--- src/rtl/cpu_pkg.sv ---
// Shared types and constants for the instruction fetch stage.
//   PC_W / INSTR_W / OPC_W : datapath widths
//   NOP                    : ADDI XZR,XZR,#0, used as the bubble instruction
//   RESET_VECTOR           : PC after reset
//   ifid_t                 : contents of the IF/ID pipeline register
package cpu_pkg;
  localparam int PC_W    = 64;
  localparam int INSTR_W = 32;
  localparam int OPC_W   = 11;

  localparam logic [INSTR_W-1:0] NOP          = 32'h910003FF;
  localparam logic [PC_W-1:0]    RESET_VECTOR = 64'h0;

  typedef struct packed {
    logic [INSTR_W-1:0] instr;
    logic [PC_W-1:0]    pc;
    logic               valid;
  } ifid_t;
endpackage

--- src/rtl/fetch_stage_if.sv ---
// Bus between the fetch stage and its environment (control, imem, decode).
//   master : fetch_stage side (drives instr_addr and the IF/ID outputs)
//   slave  : environment side (drives stall/redirect and instruction data)
interface fetch_stage_if;
  import cpu_pkg::*;

  logic                 stall;
  logic                 branch_taken;
  logic [PC_W-1:0]      branch_target;
  logic [PC_W-1:0]      instr_addr;
  logic [INSTR_W-1:0]   instr_rdata;
  logic [INSTR_W-1:0]   ifid_instr;
  logic [PC_W-1:0]      ifid_pc;
  logic                 ifid_valid;
  logic [OPC_W-1:0]     ifid_opcode;
  logic [31:0]          fetch_count;
  logic [31:0]          flush_count;

  modport master (
    input  stall, branch_taken, branch_target, instr_rdata,
    output instr_addr, ifid_instr, ifid_pc, ifid_valid, ifid_opcode,
           fetch_count, flush_count
  );

  modport slave (
    output stall, branch_taken, branch_target, instr_rdata,
    input  instr_addr, ifid_instr, ifid_pc, ifid_valid, ifid_opcode,
           fetch_count, flush_count
  );
endinterface

--- src/rtl/ifid_reg.sv ---
// IF/ID pipeline register with hold and flush.
//   clk, reset : clock, synchronous active-high reset
//   hold_i     : keep current contents
//   flush_i    : load a bubble (NOP, valid=0) tagged with d_i.pc; beats hold_i
//   d_i        : fetched instruction record
//   q_o        : registered record presented to decode
module ifid_reg
  import cpu_pkg::*;
(
  input  logic  clk,
  input  logic  reset,
  input  logic  hold_i,
  input  logic  flush_i,
  input  ifid_t d_i,
  output ifid_t q_o
);
  ifid_t q_q, q_d;

  always_comb begin
    q_d = q_q;
    if (flush_i) begin
      q_d.instr = NOP;
      q_d.pc    = d_i.pc;
      q_d.valid = 1'b0;
    end else if (!hold_i) begin
      q_d = d_i;
    end
  end

  always_ff @(posedge clk) begin
    if (reset) begin
      q_q.instr <= NOP;
      q_q.pc    <= '0;
      q_q.valid <= 1'b0;
    end else begin
      q_q <= q_d;
    end
  end

  assign q_o = q_q;
endmodule

--- src/rtl/fetch_stage.sv ---
// Instruction fetch stage: PC register, next-PC mux, IF/ID register and
// fetch/flush event counters.
//   clk, reset : clock, synchronous active-high reset
//   bus        : fetch_stage_if.master (stall/redirect in, imem addr/data,
//                IF/ID outputs, counters)
module fetch_stage
  import cpu_pkg::*;
(
  input  logic           clk,
  input  logic           reset,
  fetch_stage_if.master  bus
);
  logic [PC_W-1:0] pc_q, pc_d;
  logic [31:0]     fetch_cnt_q, fetch_cnt_d;
  logic [31:0]     flush_cnt_q, flush_cnt_d;
  logic            load_valid;
  ifid_t           ifid_d, ifid_q;

  // A redirect wins over a stall; only an unstalled, unredirected cycle
  // latches a real instruction.
  assign load_valid = !bus.branch_taken && !bus.stall;

  always_comb begin
    pc_d        = pc_q;
    fetch_cnt_d = fetch_cnt_q;
    flush_cnt_d = flush_cnt_q;
    if (bus.branch_taken) begin
      pc_d        = {bus.branch_target[PC_W-1:2], 2'b00};
      flush_cnt_d = flush_cnt_q + 32'd1;
    end else if (!bus.stall) begin
      pc_d        = pc_q + 64'd4;  // wraps naturally modulo 2^64
      fetch_cnt_d = fetch_cnt_q + 32'd1;
    end
  end

  always_ff @(posedge clk) begin
    if (reset) begin
      pc_q        <= RESET_VECTOR;
      fetch_cnt_q <= '0;
      flush_cnt_q <= '0;
    end else begin
      pc_q        <= pc_d;
      fetch_cnt_q <= fetch_cnt_d;
      flush_cnt_q <= flush_cnt_d;
    end
  end

  assign ifid_d.instr = bus.instr_rdata;
  assign ifid_d.pc    = pc_q;
  assign ifid_d.valid = 1'b1;

  ifid_reg u_ifid (
    .clk     (clk),
    .reset   (reset),
    .hold_i  (!load_valid),
    .flush_i (bus.branch_taken),
    .d_i     (ifid_d),
    .q_o     (ifid_q)
  );

  assign bus.instr_addr  = pc_q;
  assign bus.ifid_instr  = ifid_q.instr;
  assign bus.ifid_pc     = ifid_q.pc;
  assign bus.ifid_valid  = ifid_q.valid;
  assign bus.ifid_opcode = ifid_q.instr[INSTR_W-1 -: OPC_W];
  assign bus.fetch_count = fetch_cnt_q;
  assign bus.flush_count = flush_cnt_q;
endmodule

--- src/flat_wrapper.sv ---
// flat-port wrapper written by rule: the top's interface ports become plain ports
module fetch_stage_flat import cpu_pkg::*;
  (clk, reset, bus_stall, bus_branch_taken, bus_branch_target, bus_instr_rdata, bus_instr_addr, bus_ifid_instr, bus_ifid_pc, bus_ifid_valid, bus_ifid_opcode, bus_fetch_count, bus_flush_count);
  fetch_stage_if bus_i ();
  input  logic clk;
  input  logic reset;
  input wire logic [$bits(bus_i.stall)-1:0] bus_stall;
  input wire logic [$bits(bus_i.branch_taken)-1:0] bus_branch_taken;
  input wire logic [$bits(bus_i.branch_target)-1:0] bus_branch_target;
  input wire logic [$bits(bus_i.instr_rdata)-1:0] bus_instr_rdata;
  output wire logic [$bits(bus_i.instr_addr)-1:0] bus_instr_addr;
  output wire logic [$bits(bus_i.ifid_instr)-1:0] bus_ifid_instr;
  output wire logic [$bits(bus_i.ifid_pc)-1:0] bus_ifid_pc;
  output wire logic [$bits(bus_i.ifid_valid)-1:0] bus_ifid_valid;
  output wire logic [$bits(bus_i.ifid_opcode)-1:0] bus_ifid_opcode;
  output wire logic [$bits(bus_i.fetch_count)-1:0] bus_fetch_count;
  output wire logic [$bits(bus_i.flush_count)-1:0] bus_flush_count;
  assign bus_i.stall = bus_stall;
  assign bus_i.branch_taken = bus_branch_taken;
  assign bus_i.branch_target = bus_branch_target;
  assign bus_i.instr_rdata = bus_instr_rdata;
  assign bus_instr_addr = bus_i.instr_addr;
  assign bus_ifid_instr = bus_i.ifid_instr;
  assign bus_ifid_pc = bus_i.ifid_pc;
  assign bus_ifid_valid = bus_i.ifid_valid;
  assign bus_ifid_opcode = bus_i.ifid_opcode;
  assign bus_fetch_count = bus_i.fetch_count;
  assign bus_flush_count = bus_i.flush_count;
  fetch_stage u_core (.clk(clk), .reset(reset), .bus(bus_i));
endmodule
--- config.mk ---
export PLATFORM = asap7
export DESIGN_NAME = fetch_stage_flat
export DESIGN_NICKNAME = d
export VERILOG_FILES = /design/src/rtl/cpu_pkg.sv /design/src/rtl/fetch_stage_if.sv /design/src/rtl/ifid_reg.sv /design/src/rtl/fetch_stage.sv /design/src/flat_wrapper.sv
export SDC_FILE = /design/constraint.sdc
export NUM_CORES = 1
export LEC_CHECK = 0
export BUFFER_PORTS_ARGS = -buffer_cell BUFx2_ASAP7_75t_R
export CELL_PAD_IN_SITES_DETAIL_PLACEMENT = 1
export CELL_PAD_IN_SITES_GLOBAL_PLACEMENT = 1
export CORE_MARGIN = 0.5
export CORE_UTILIZATION = 42
export CORNER = TC
export CTS_CLUSTER_DIAMETER = 50
export DETAILED_ROUTE_END_ITERATION = 12
export GPL_TIMING_DRIVEN = 0
export PLACE_DENSITY = 0.92
export SETUP_SLACK_MARGIN = 2.0
export SKIP_LAST_GASP = 1
export SYNTH_ARGS = -nofsm -noshare
export SYNTH_HDL_FRONTEND = slang
export SYNTH_HIERARCHICAL = 1
export SYNTH_MINIMUM_KEEP_SIZE = 0
export SYNTH_SLANG_ARGS = --single-unit
--- constraint.sdc ---
# times in ps, capacitances in fF
create_clock -name clk -period 390 [get_ports clk]
set_input_delay 39 -clock clk [delete_from_list [all_inputs] [get_ports clk]]
set_output_delay 39 -clock clk [all_outputs]
set_load 10 [all_outputs]
* Yosys cells after proc, flatten, opt, wreduce, memory -nomap -nowiden
Index checks and enable logic that the tools add are counted.
Widths: inputs -> output; s select.
** Storage, ports and cells
- Output and inout bits :: 236
- Input port bits :: 100
- Bits in registers :: 225
- Logic and storage cells :: 23
** Operators by class
- Bitwise logic cells :: 2
- Mux-type cells :: 4
- $add $sub $neg :: 3
- Equal/unequal tests :: 1
- Reductions and logical operators :: 6
** Operators with widths (count)
- $mux 65 :: 2
- $mux 64 :: 2
- $add 32x1->32 const B :: 2
- $add 64x3->64 const B :: 1
- $logic_not 1->1 :: 2
- $ne 2x1->1 const B :: 1
- $not 1->1 :: 2
- $reduce_and 2->1 :: 1
- $reduce_bool 2->1 :: 1
- $reduce_or 2->1 :: 1
- $logic_and 1x1->1 :: 1

* Longest topological paths before layout
Gate-level depths: netlist of run 1.
- Depth in word-level cells :: 4
- Depth in mapped cells :: 8
- Gate-level depth less buffers :: 5

* Hierarchy
Netlist of run 1, hierarchy kept.
** Modules (own cells, without submodules)
- fetch_stage :: sequential area each 36.742 µm², times used 1, area each 110.298 µm², cells an instance 937
- ifid_reg :: sequential area each 28.285 µm², times used 1, area each 63.073 µm², cells an instance 512

* Worst setup path before layout of run 1
Ideal clock, no wire load.
- Path kind :: register -> register
- Start :: register u_core.pc_q[8], in the netlist u_core/bus.instr_addr[8]
- End :: register u_core.pc_q[37], in the netlist u_core/bus.instr_addr[37]
- Buffers on the path :: 3
- Slack :: 67.1 ps
- Data required time :: 383.6 ps
- Cell stages (with the launch flop) :: 9
- Period minus slack after synthesis :: 322.9 ps
- Arrival :: 316.5 ps
- Setup time :: 6.4 ps
- Cells stage by stage :: DFFHQNx1 -> OR5x1 -> BUFx3 -> OR2x2 -> BUFx6f -> OR4x1 -> BUFx6f -> OA211x2 -> AO221x1
** On the way
- Cells in the longest elaborated chain, start to end :: 3
** Ends and longest elaborated chain
- from (decl) :: RTL line fetch_stage.sv:13 : logic [PC_W-1:0] pc_q, pc_d;
- from (signal assigned) :: RTL line fetch_stage.sv:42 : pc_q <= pc_d;
- $add 64x3->64 :: RTL line fetch_stage.sv:31 : pc_d = pc_q + 64'd4;
- $mux 64 :: RTL line fetch_stage.sv:30 : end else if (!bus.stall) begin
- $mux 64 :: RTL line fetch_stage.sv:27 : if (bus.branch_taken) begin
No other way between the ends. The select of a mux whose other input is x is not followed.
A chain may end at the register's enable or synchronous reset.

* Final worst setup path of run 1
Ends and elaborated chain as after synthesis.

==> results of run 1 <==
[repair_timing]
| action | in CTS | in global routing |
|---|---|---|
| setup buffers | 0 | 0 |
| endpoints found under the hold margin | 95 | 13 |
| hold buffers | 186 | 13 |
[metrics by stage]
stage | instances | utilization, % | worst slack [ps] | power (mW) | cell area [sq um]
after global routing | 2182 | 54.6 | 15.9 | 1.71 | 224
after detailed placement | 1933 | 49.3 | 15.0 | 1.04 | 202
after global placement | 1933 | 49.3 | 12.6 | 1.04 | 202
after floorplan | 1452 | - | 67.1 | 0.967 | 174
final | 2182 | 54.6 | 19.3 | 1.67 | 224
after CTS | 2169 | 54.4 | 29.3 | 1.66 | 223
[final cells by class]
class                   instances  share of cell area (%)
plain buffers                 109                    4.08
flip-flops and latches        223                    29.0
clock inverters                 1                  0.0326
inverters                     233                    4.56
multi-input cells             882                    39.7
clock buffers                  49                    3.29
well taps                     150                    1.95
repair buffers                530                    17.3
tie cells                       5                  0.0977
[cells by family after synthesis]
logic type / after synthesis
flip-flops: 223
AO/OA/AOI/OAI: 357
AND/OR/NAND/NOR: 496
other: 2
buffers and inverters: 342
XOR/XNOR: 29
[Yosys cell counts (13+ instances only)]
cell type / number
DFFHQNx1: 223
AND2x2: 32
OA211x2: 34
OR2x2: 61
OR4x1: 73
OA21x2: 152
NOR2x1: 34
AND3x1: 140
OAI21x1: 48
AO21x1: 62
NAND2x1: 44
AOI21x1: 13
AO32x1: 23
OR5x1: 21
INVx1: 231
OR3x1: 81
BUFx2: 82
BUFx3: 15
XNOR2x2: 29
[worst paths after layout]
| path | from | end | slack (ps) | cells past startpoint |
|---|---|---|---|---|
| min reg2reg | u_core/bus.fetch_count[17] | u_core/bus.fetch_count[17] | 60 | 1 |
| max reg2reg | u_core/bus.instr_addr[8] | u_core/bus.instr_addr[37] | 19 | 8 |
| max | u_core/bus.instr_addr[8] | u_core/bus.instr_addr[37] | 19 | 8 |
| min | bus_branch_target[58] | u_core/bus.instr_addr[58] | 6 | 5 |
[worst max-delay path, stage by stage (launching register included)]
cell and delay (ps):
DFFHQNx1 73, OR5x1 56, BUFx3 29, OR2x2 28, BUFx6f 21, OR4x1 50, BUFx6f 32, OA211x2 34
AO221x1 31
[metal layers]
layer | up-vias | routed length, um | share of wire [%]
M5 | 6 | 191 | 3.2
M3 | 1241 | 3030 | 51
M4 | 234 | 657 | 11
M2 | 8917 | 2070 | 35
M6 | 0 | 5 | 0.084
M1 | 6056 | - | -
M7 | - | 0 | 0
[power by group]
| part | switching, mW | total [mW] | internal (mW) | leakage [nW] |
|---|---|---|---|---|
| Sequential | 0.0229 | 0.730 | 0.707 | 49.4 |
| Combinational | 0.203 | 0.331 | 0.127 | 159 |
| Clock | 0.260 | 0.613 | 0.353 | 9.88 |
| Total | 0.487 | 1.67 | 1.19 | 218 |
[flip-flops by register name, indices dropped and copies added (netlist names)]
| name | flops |
|---|---|
| u_core/bus.instr_addr | 62 |
| u_core/u_ifid/q_o | 97 |
| u_core/bus.flush_count | 32 |
| u_core/bus.fetch_count | 32 |
==> flow_metrics.env, run 1 <==
export IMPL_min_period_ps=371
export IMPL_whs_ps=5.62
export IMPL_routed_via_count=16454
export IMPL_synth_largest_area_cell="DFFHQNx1"
export IMPL_cts_tree="built"
export IMPL_ctsRootBufferMaster="BUFx4"
export IMPL_drive_gt1_share_pct=49.4
export IMPL_yosys_most_used_dff="DFFHQNx1"
export IMPL_core_area_sq_um=410
export IMPL_finalClockSkew_ps=8.66
export IMPL_crit_path_end_kind="flop"
export IMPL_drc_errors=0
export IMPL_area_growth_syn_to_layout_pct=29.2
export IMPL_chipHeight_um=21.3
export IMPL_grt_pass1_vias=15700
export IMPL_dpl_hpwl_um=4000
export IMPL_overflow=0
export IMPL_hp_class="in2reg"
export IMPL_path_max_fanout=10
export IMPL_finalSetupViolCount=0
export IMPL_grt_busiest_layer="M3"
export IMPL_yosys_register_bits=223
export IMPL_die_area_sq_um=454
export IMPL_yosysUniqueCellTypes=34
export IMPL_wire_per_inst_um=2.73
export IMPL_worstPathArrival_ps=466
export IMPL_report_final_hold_viol_count=0
export IMPL_syn_area_sq_um=173
export IMPL_cp_start_kind="flop"
export IMPL_ant_nets=0
export IMPL_wl_um=5950
export IMPL_synthXorXnorAreaFrac_pct=2.68
export IMPL_power_density_mw_per_mm2=7470
export IMPL_antenna_cells=0
export IMPL_drtPass1Iterations=4
export IMPL_die_w_um=21.3
export IMPL_synthCells=1449
export IMPL_grt_start_max_net_pins=14
export IMPL_relSlewSlack_pct=55.4
export IMPL_synth_adder_area_share_pct=0
export IMPL_ys_async_sr_fraction_pct=0
export IMPL_maxSlewViolCount=0
export IMPL_numCtsBuffers=28
export IMPL_p_leak_nw=218
export IMPL_grt_usage_pct=15.0
export IMPL_grt_pass1_wl_um=8690
export IMPL_status="completed"
export IMPL_gp_congestion=0.603
export IMPL_synth_comb_area_leader="simple AND/OR/NAND/NOR gates"
export IMPL_fmax_mhz=2700
export IMPL_m4_usage_pct=4.51
export IMPL_use_m2_pct=32.2
export IMPL_syn_area_per_cell_sq_um=0.120
export IMPL_nets=2112
export IMPL_cts_resized=0
export IMPL_insertion_delay_ps=105
export IMPL_rows=75
export IMPL_ios=336
export IMPL_use_m3_pct=32.6
export IMPL_yosysSeqAreaShare_pct=37.5
export IMPL_io_buffer_count=331
export IMPL_drt_iter0_markers=331
export IMPL_yosysWarnings=34
export IMPL_layout_worst_path_cycle_share_pct=95.0
export IMPL_fillers=3118
export IMPL_start_util_pct=42.3
export IMPL_final_cell_mix="623 x BUFx2, 231 x INVx1, 223 x DFFHQNx1, 152 x OA21x2, 140 x AND3x1"
export IMPL_synth_top_cell_area_share_pct=37.5
export IMPL_htreeDepth=1
export IMPL_cp_required_ps=485
export IMPL_via_per_inst=7.54
export IMPL_clkTransAtPathRegs_ps=16
export IMPL_max_cap_violations=0
export IMPL_synthSimpleGateAreaFrac_pct=26.3
export IMPL_ir_worst_vdd_uv=2450
export IMPL_final_common_cell="BUFx2"
export IMPL_criticalPathCategory="reg2reg"
export IMPL_multi_input_area_sq_um=88.9
export IMPL_setup_tns_ps=0
export IMPL_synth_compound_area_share_pct=22.3
export IMPL_rsz0062_at_grt="false"
export IMPL_seq_area_sq_um=65.0
export IMPL_ctsLongestPathBuffers=3
export IMPL_synth_area_leaders="DFFHQNx1 38%, OA21x2 8.9%, AND3x1 7.1%"
export IMPL_cts_sinks=223
export IMPL_worstMarginPinSlew_ps=143
Power figures use the tool's default switching activity.
==> inputs of run 2 (changes only) <==
==> constraint.sdc (replaced) <==
# times in ps, capacitances in fF
create_clock -name clk -period 390 [get_ports clk]
set_input_delay 19.5 -clock clk [delete_from_list [all_inputs] [get_ports clk]]
set_output_delay 19.5 -clock clk [all_outputs]
set_load 10 [all_outputs]
==> run 2 against run 1 <==
  * Setup slack got worse by 1.5 ps
  * Sequential share of layout area decreased by 1.2 points
  * Clock power about the same
  * Worst hold slack got worse by 0.11 ps
  * Critical path depth decreased by 1
  * Via count increased by 6.7%
  * Sequential cell count unchanged
  * Non-clock buffer count increased by 136
  * Combinational power increased by 8.2%
  * Largest power group unchanged
  * Highest routed layer is now M5
==> flow_metrics.env, run 2 (same netlist as run 1, synthesis figures left out) <==
export IMPL_status="completed"
export IMPL_drt_iter0_markers=331
export IMPL_antenna_cells=0
export IMPL_final_util_pct=57.0
export IMPL_dpl_cell_area_sq_um=202
export IMPL_max_cap_violations=0
export IMPL_wire_per_inst_um=2.82
export IMPL_drive_gt1_share_pct=52.6
export IMPL_hp_class="in2reg"
export IMPL_crit_path_end_kind="flop"
export IMPL_rows=75
export IMPL_numCtsBuffers=28
export IMPL_dpl_hpwl_um=4000
export IMPL_maxSlewViolCount=0
export IMPL_grt_pass1_wl_um=9580
export IMPL_cts_tree="built"
export IMPL_fmax_mhz=2690
export IMPL_ctsRootBufferMaster="BUFx4"
export IMPL_cp_required_ps=479
export IMPL_grt_usage_pct=16.7
export IMPL_p_leak_nw=231
export IMPL_final_cell_count_no_fill=2318
export IMPL_insertion_delay_ps=104
export IMPL_gp_congestion=0.603
export IMPL_cp_start_kind="flop"
export IMPL_ant_nets=0
export IMPL_postCtsSetupBuffers=0
export IMPL_core_area_sq_um=410
export IMPL_final_cell_mix="759 x BUFx2, 231 x INVx1, 222 x DFFHQNx1, 152 x OA21x2, 140 x AND3x1"
export IMPL_routed_via_count=17559
export IMPL_chipHeight_um=21.3
export IMPL_dpl_worst_slack_ps=34.5
export IMPL_criticalPathCategory="reg2reg"
export IMPL_area_growth_syn_to_layout_pct=34.9
export IMPL_htreeDepth=1
export IMPL_drc_errors=0
export IMPL_worstMarginPinSlew_ps=139
export IMPL_total_power_mw=1.70
export IMPL_largest_register_ff_count=97
export IMPL_power_density_mw_per_mm2=7280
export IMPL_drtPass1Iterations=4
export IMPL_setup_tns_ps=0
export IMPL_finalClockSkew_ps=7.39
export IMPL_rsz0062_at_grt="false"
export IMPL_relSlewSlack_pct=56.6
export IMPL_setup_ws_ps=17.8
export IMPL_min_period_ps=372
export IMPL_ctsLongestPathBuffers=3
export IMPL_nets=2248
export IMPL_cts_sinks=223
export IMPL_worstPathArrival_ps=461
export IMPL_design_area_sq_um=234
export IMPL_final_common_cell="BUFx2"
export IMPL_whs_ps=5.52
export IMPL_io_buffer_count=331
export IMPL_grt_start_max_net_pins=14
export IMPL_wl_um=6530
export IMPL_via_per_inst=7.58
export IMPL_clkTransAtPathRegs_ps=16
export IMPL_ir_worst_vdd_uv=2330
export IMPL_die_area_sq_um=454
export IMPL_die_w_um=21.3
export IMPL_overflow=0
export IMPL_grt_pass1_vias=16689
export IMPL_placed_cells=1933
export IMPL_ios=336
export IMPL_layout_worst_path_cycle_share_pct=95.4
export IMPL_start_util_pct=42.3
export IMPL_path_max_fanout=9
export IMPL_report_final_hold_viol_count=0
export IMPL_finalSetupViolCount=0
run 2: where the power goes:
part	total [mW]	leakage, nW	internal, mW	switching (mW)
sequential	0.730	49.4	0.706	0.0236
clock	0.616	9.88	0.353	0.263
combinational	0.358	171	0.144	0.213
run 2: metal layers:
metal	wire, um	track usage, %
M5	233	3.78
M4	741	4.78
M2	2180	34.6
M6	0	0
M7	0	0
M3	3380	37.4
run 2: path summary, 6_finish.rpt:
kind | start | to | slack, ps | cells after the start
max reg2reg | u_core/bus.instr_addr[8] | u_core/bus.instr_addr[58] | 18 | 7
max | u_core/bus.instr_addr[8] | u_core/bus.instr_addr[58] | 18 | 7
min | bus_branch_target[52] | u_core/bus.instr_addr[52] | 6 | 6
min reg2reg | u_core/bus.fetch_count[17] | u_core/bus.fetch_count[17] | 60 | 1
run 2: final cells by class:
cell class                 instances  area, sq um
fill                            3206          176
multi-input combinational        882         88.9
sequential                       223         65.0
timing repair buffer             666         48.6
inverter                         233         10.2
buffer                           109         9.13
clock buffer                      49         7.38
tap                              150         4.37
tie                                5        0.219
clock inverter                     1       0.0729
run 2: worst max-delay path, stage by stage, from the launching register on:
cell,delay (ps)
DFFHQNx2,75
OR5x1,52
BUFx3,28
OR4x1,47
OR3x2,52
OR5x1,58
AOI221x1,17
BUFx2,22
run 2: repair_timing:
action / CTS / global route
gates resized for setup: 0 / 2
hold buffers: 329 / 6
endpoints found under the setup margin: 0 / 1
endpoints found under the hold margin: 102 / 6
==> inputs of run 3 (changes only) <==
--- a/config.mk
+++ b/config.mk
@@ -14,7 +14,7 @@
 export CTS_CLUSTER_DIAMETER = 50
 export DETAILED_ROUTE_END_ITERATION = 12
 export GPL_TIMING_DRIVEN = 0
-export PLACE_DENSITY = 0.92
+export PLACE_DENSITY_LB_ADDON = 0.1
 export SETUP_SLACK_MARGIN = 2.0
 export SKIP_LAST_GASP = 1
 export SYNTH_ARGS = -nofsm -noshare
==> run 3 against run 2 <==
  * Die area did not move
  * Power shrank 2.3%
  * Clock power is 5.0% lower
  * First-iteration DRC count increased by 29%
  * Count of clock-buffer cells in the layout fell by 1
  * Critical path depth did not move
  * Sequential share of layout area rose by 0.090 points
  * Cell count down 0.26%
  * Highest routed layer unchanged
==> flow_metrics.env, run 3 (same netlist as run 1, synthesis figures left out) <==
export IMPL_status="completed"
export IMPL_ios=336
export IMPL_htreeDepth=1
export IMPL_cts_tree="built"
export IMPL_ctsLongestPathBuffers=3
export IMPL_drt_iter0_markers=426
export IMPL_max_stage_delay_ps=76
export IMPL_ir_worst_vdd_uv=2590
export IMPL_cts_sinks=223
export IMPL_setup_tns_ps=0
export IMPL_ant_nets=0
export IMPL_cp_required_ps=479
export IMPL_startpoint="u_core/bus.instr_addr[8]"
export IMPL_finalSetupViolCount=0
export IMPL_routed_via_count=16686
export IMPL_drc_errors=0
export IMPL_via_per_inst=7.22
export IMPL_path_cells="OR5x1 -> BUFx3 -> OR4x1 -> OR3x2 -> OR5x1 -> AOI221x1 -> BUFx2"
export IMPL_maxSlewViolCount=0
export IMPL_cp_common_cell="OR5x1"
export IMPL_max_cap_violations=0
export IMPL_crit_path_end_kind="flop"
export IMPL_die_w_um=21.3
export IMPL_p_leak_nw=229
export IMPL_timing_rr_start="u_core/bus.instr_addr[8]"
export IMPL_die_area_sq_um=454
export IMPL_power_density_mw_per_mm2=7140
export IMPL_layout_worst_path_cycle_share_pct=95.4
export IMPL_dpl_worst_slack_ps=30.3
export IMPL_final_common_cell="BUFx2"
export IMPL_drive_gt1_share_pct=52.5
export IMPL_start_util_pct=42.3
export IMPL_placed_cells=1933
export IMPL_insertion_delay_ps=105
export IMPL_io_buffer_count=331
export IMPL_grt_start_max_net_pins=14
export IMPL_criticalPathCategory="reg2reg"
export IMPL_worstMarginPinSlew_ps=129
export IMPL_worstPathArrival_ps=461
export IMPL_ctsRootBufferMaster="BUFx4"
export IMPL_grt_usage_pct=14.1
export IMPL_area_growth_syn_to_layout_pct=34.5
export IMPL_core_area_sq_um=410
export IMPL_wire_per_inst_um=2.39
export IMPL_min_period_ps=372
export IMPL_rows=75
export IMPL_setup_ws_ps=17.9
export IMPL_drtPass1Iterations=4
export IMPL_largest_register_ff_count=97
export IMPL_final_cell_count_no_fill=2312
export IMPL_numCtsBuffers=29
export IMPL_cp_start_kind="flop"
export IMPL_overflow=0
export IMPL_grt_pass1_wl_um=8290
export IMPL_relSlewSlack_pct=59.7
export IMPL_critPathSlowestCell="DFFHQNx2"
export IMPL_path_max_fanout=9
export IMPL_clkTransAtPathRegs_ps=16
export IMPL_finalClockSkew_ps=8.41
export IMPL_total_power_mw=1.66
export IMPL_gp_congestion=0.610
export IMPL_whs_ps=6.46
export IMPL_fmax_mhz=2690
export IMPL_nets=2244
export IMPL_antenna_cells=0
export IMPL_chipHeight_um=21.3
export IMPL_wl_um=5520
export IMPL_postCtsSetupBuffers=0
export IMPL_dpl_hpwl_um=3840
export IMPL_min_from="bus_branch_target[52]"
export IMPL_hp_class="in2reg"
export IMPL_rsz0062_at_grt="false"
export IMPL_grt_pass1_vias=15655
export IMPL_final_cell_mix="751 x BUFx2, 231 x INVx1, 222 x DFFHQNx1, 152 x OA21x2, 140 x AND3x1"
export IMPL_report_final_hold_viol_count=0
[run 3: power by group]
group	switching (mW)	internal, mW
clock network	0.258	0.328
logic	0.204	0.144
registers	0.0226	0.707
[run 3: metal layers]
| metal | vias to the layer above | routed length (um) | track usage [%] |
|---|---|---|---|
| M2 | 9073 | 2180 | 33.1 |
| M6 | 0 | 0 | 0 |
| M4 | 218 | 501 | 3.22 |
| M7 | - | 0 | 0 |
| M1 | 6318 | - | - |
| M3 | 1077 | 2670 | 29.2 |
| M5 | 0 | 169 | 3.10 |
[run 3: layout make-up]
cell class	count	area (sq um)
Sequential cell	223	65.0
Clock inverter	1	0.0729
Tap cell	150	4.37
Fill cell	3286	177
Timing Repair Buffer	661	48.2
Buffer	109	9.13
Inverter	233	10.2
Clock buffer	48	6.98
Multi-Input combinational cell	882	88.9
Tie cell	5	0.219
[run 3: timing repair]
item	in CTS	in global routing
resized for setup	0	2
setup endpoints to repair	0	1
hold buffers	321	9
endpoints found under the hold margin	102	9
[run 3: worst paths after layout]
| path | cells past startpoint | slack (ps) | end |
|---|---|---|---|
| worst max register to register | 7 | 18 | u_core/bus.instr_addr[58] |
| worst max-delay path | 7 | 18 | u_core/bus.instr_addr[58] |
| worst min register to register | 1 | 58 | u_core/bus.fetch_count[17] |
| worst min-delay path | 6 | 6 | u_core/bus.instr_addr[52] |
[run 3: worst max-delay path, delay by kind of cell (launching register included)]
family                 cells  cell delay, ps
and+or+nand+nor            4             208
DFF                        1              76
buffers and inverters      2              49
AOI/OAI and AO/OA          1              17
[run 3: metrics by stage]
stage          area [sq um]  util [%]
3_3_place_gp            202      49.3
5_1_grt                 233      56.9
2_1_floorplan           174         -
6_report                233      56.9
3_5_place_dp            202      49.3
4_1_cts                 232      56.7
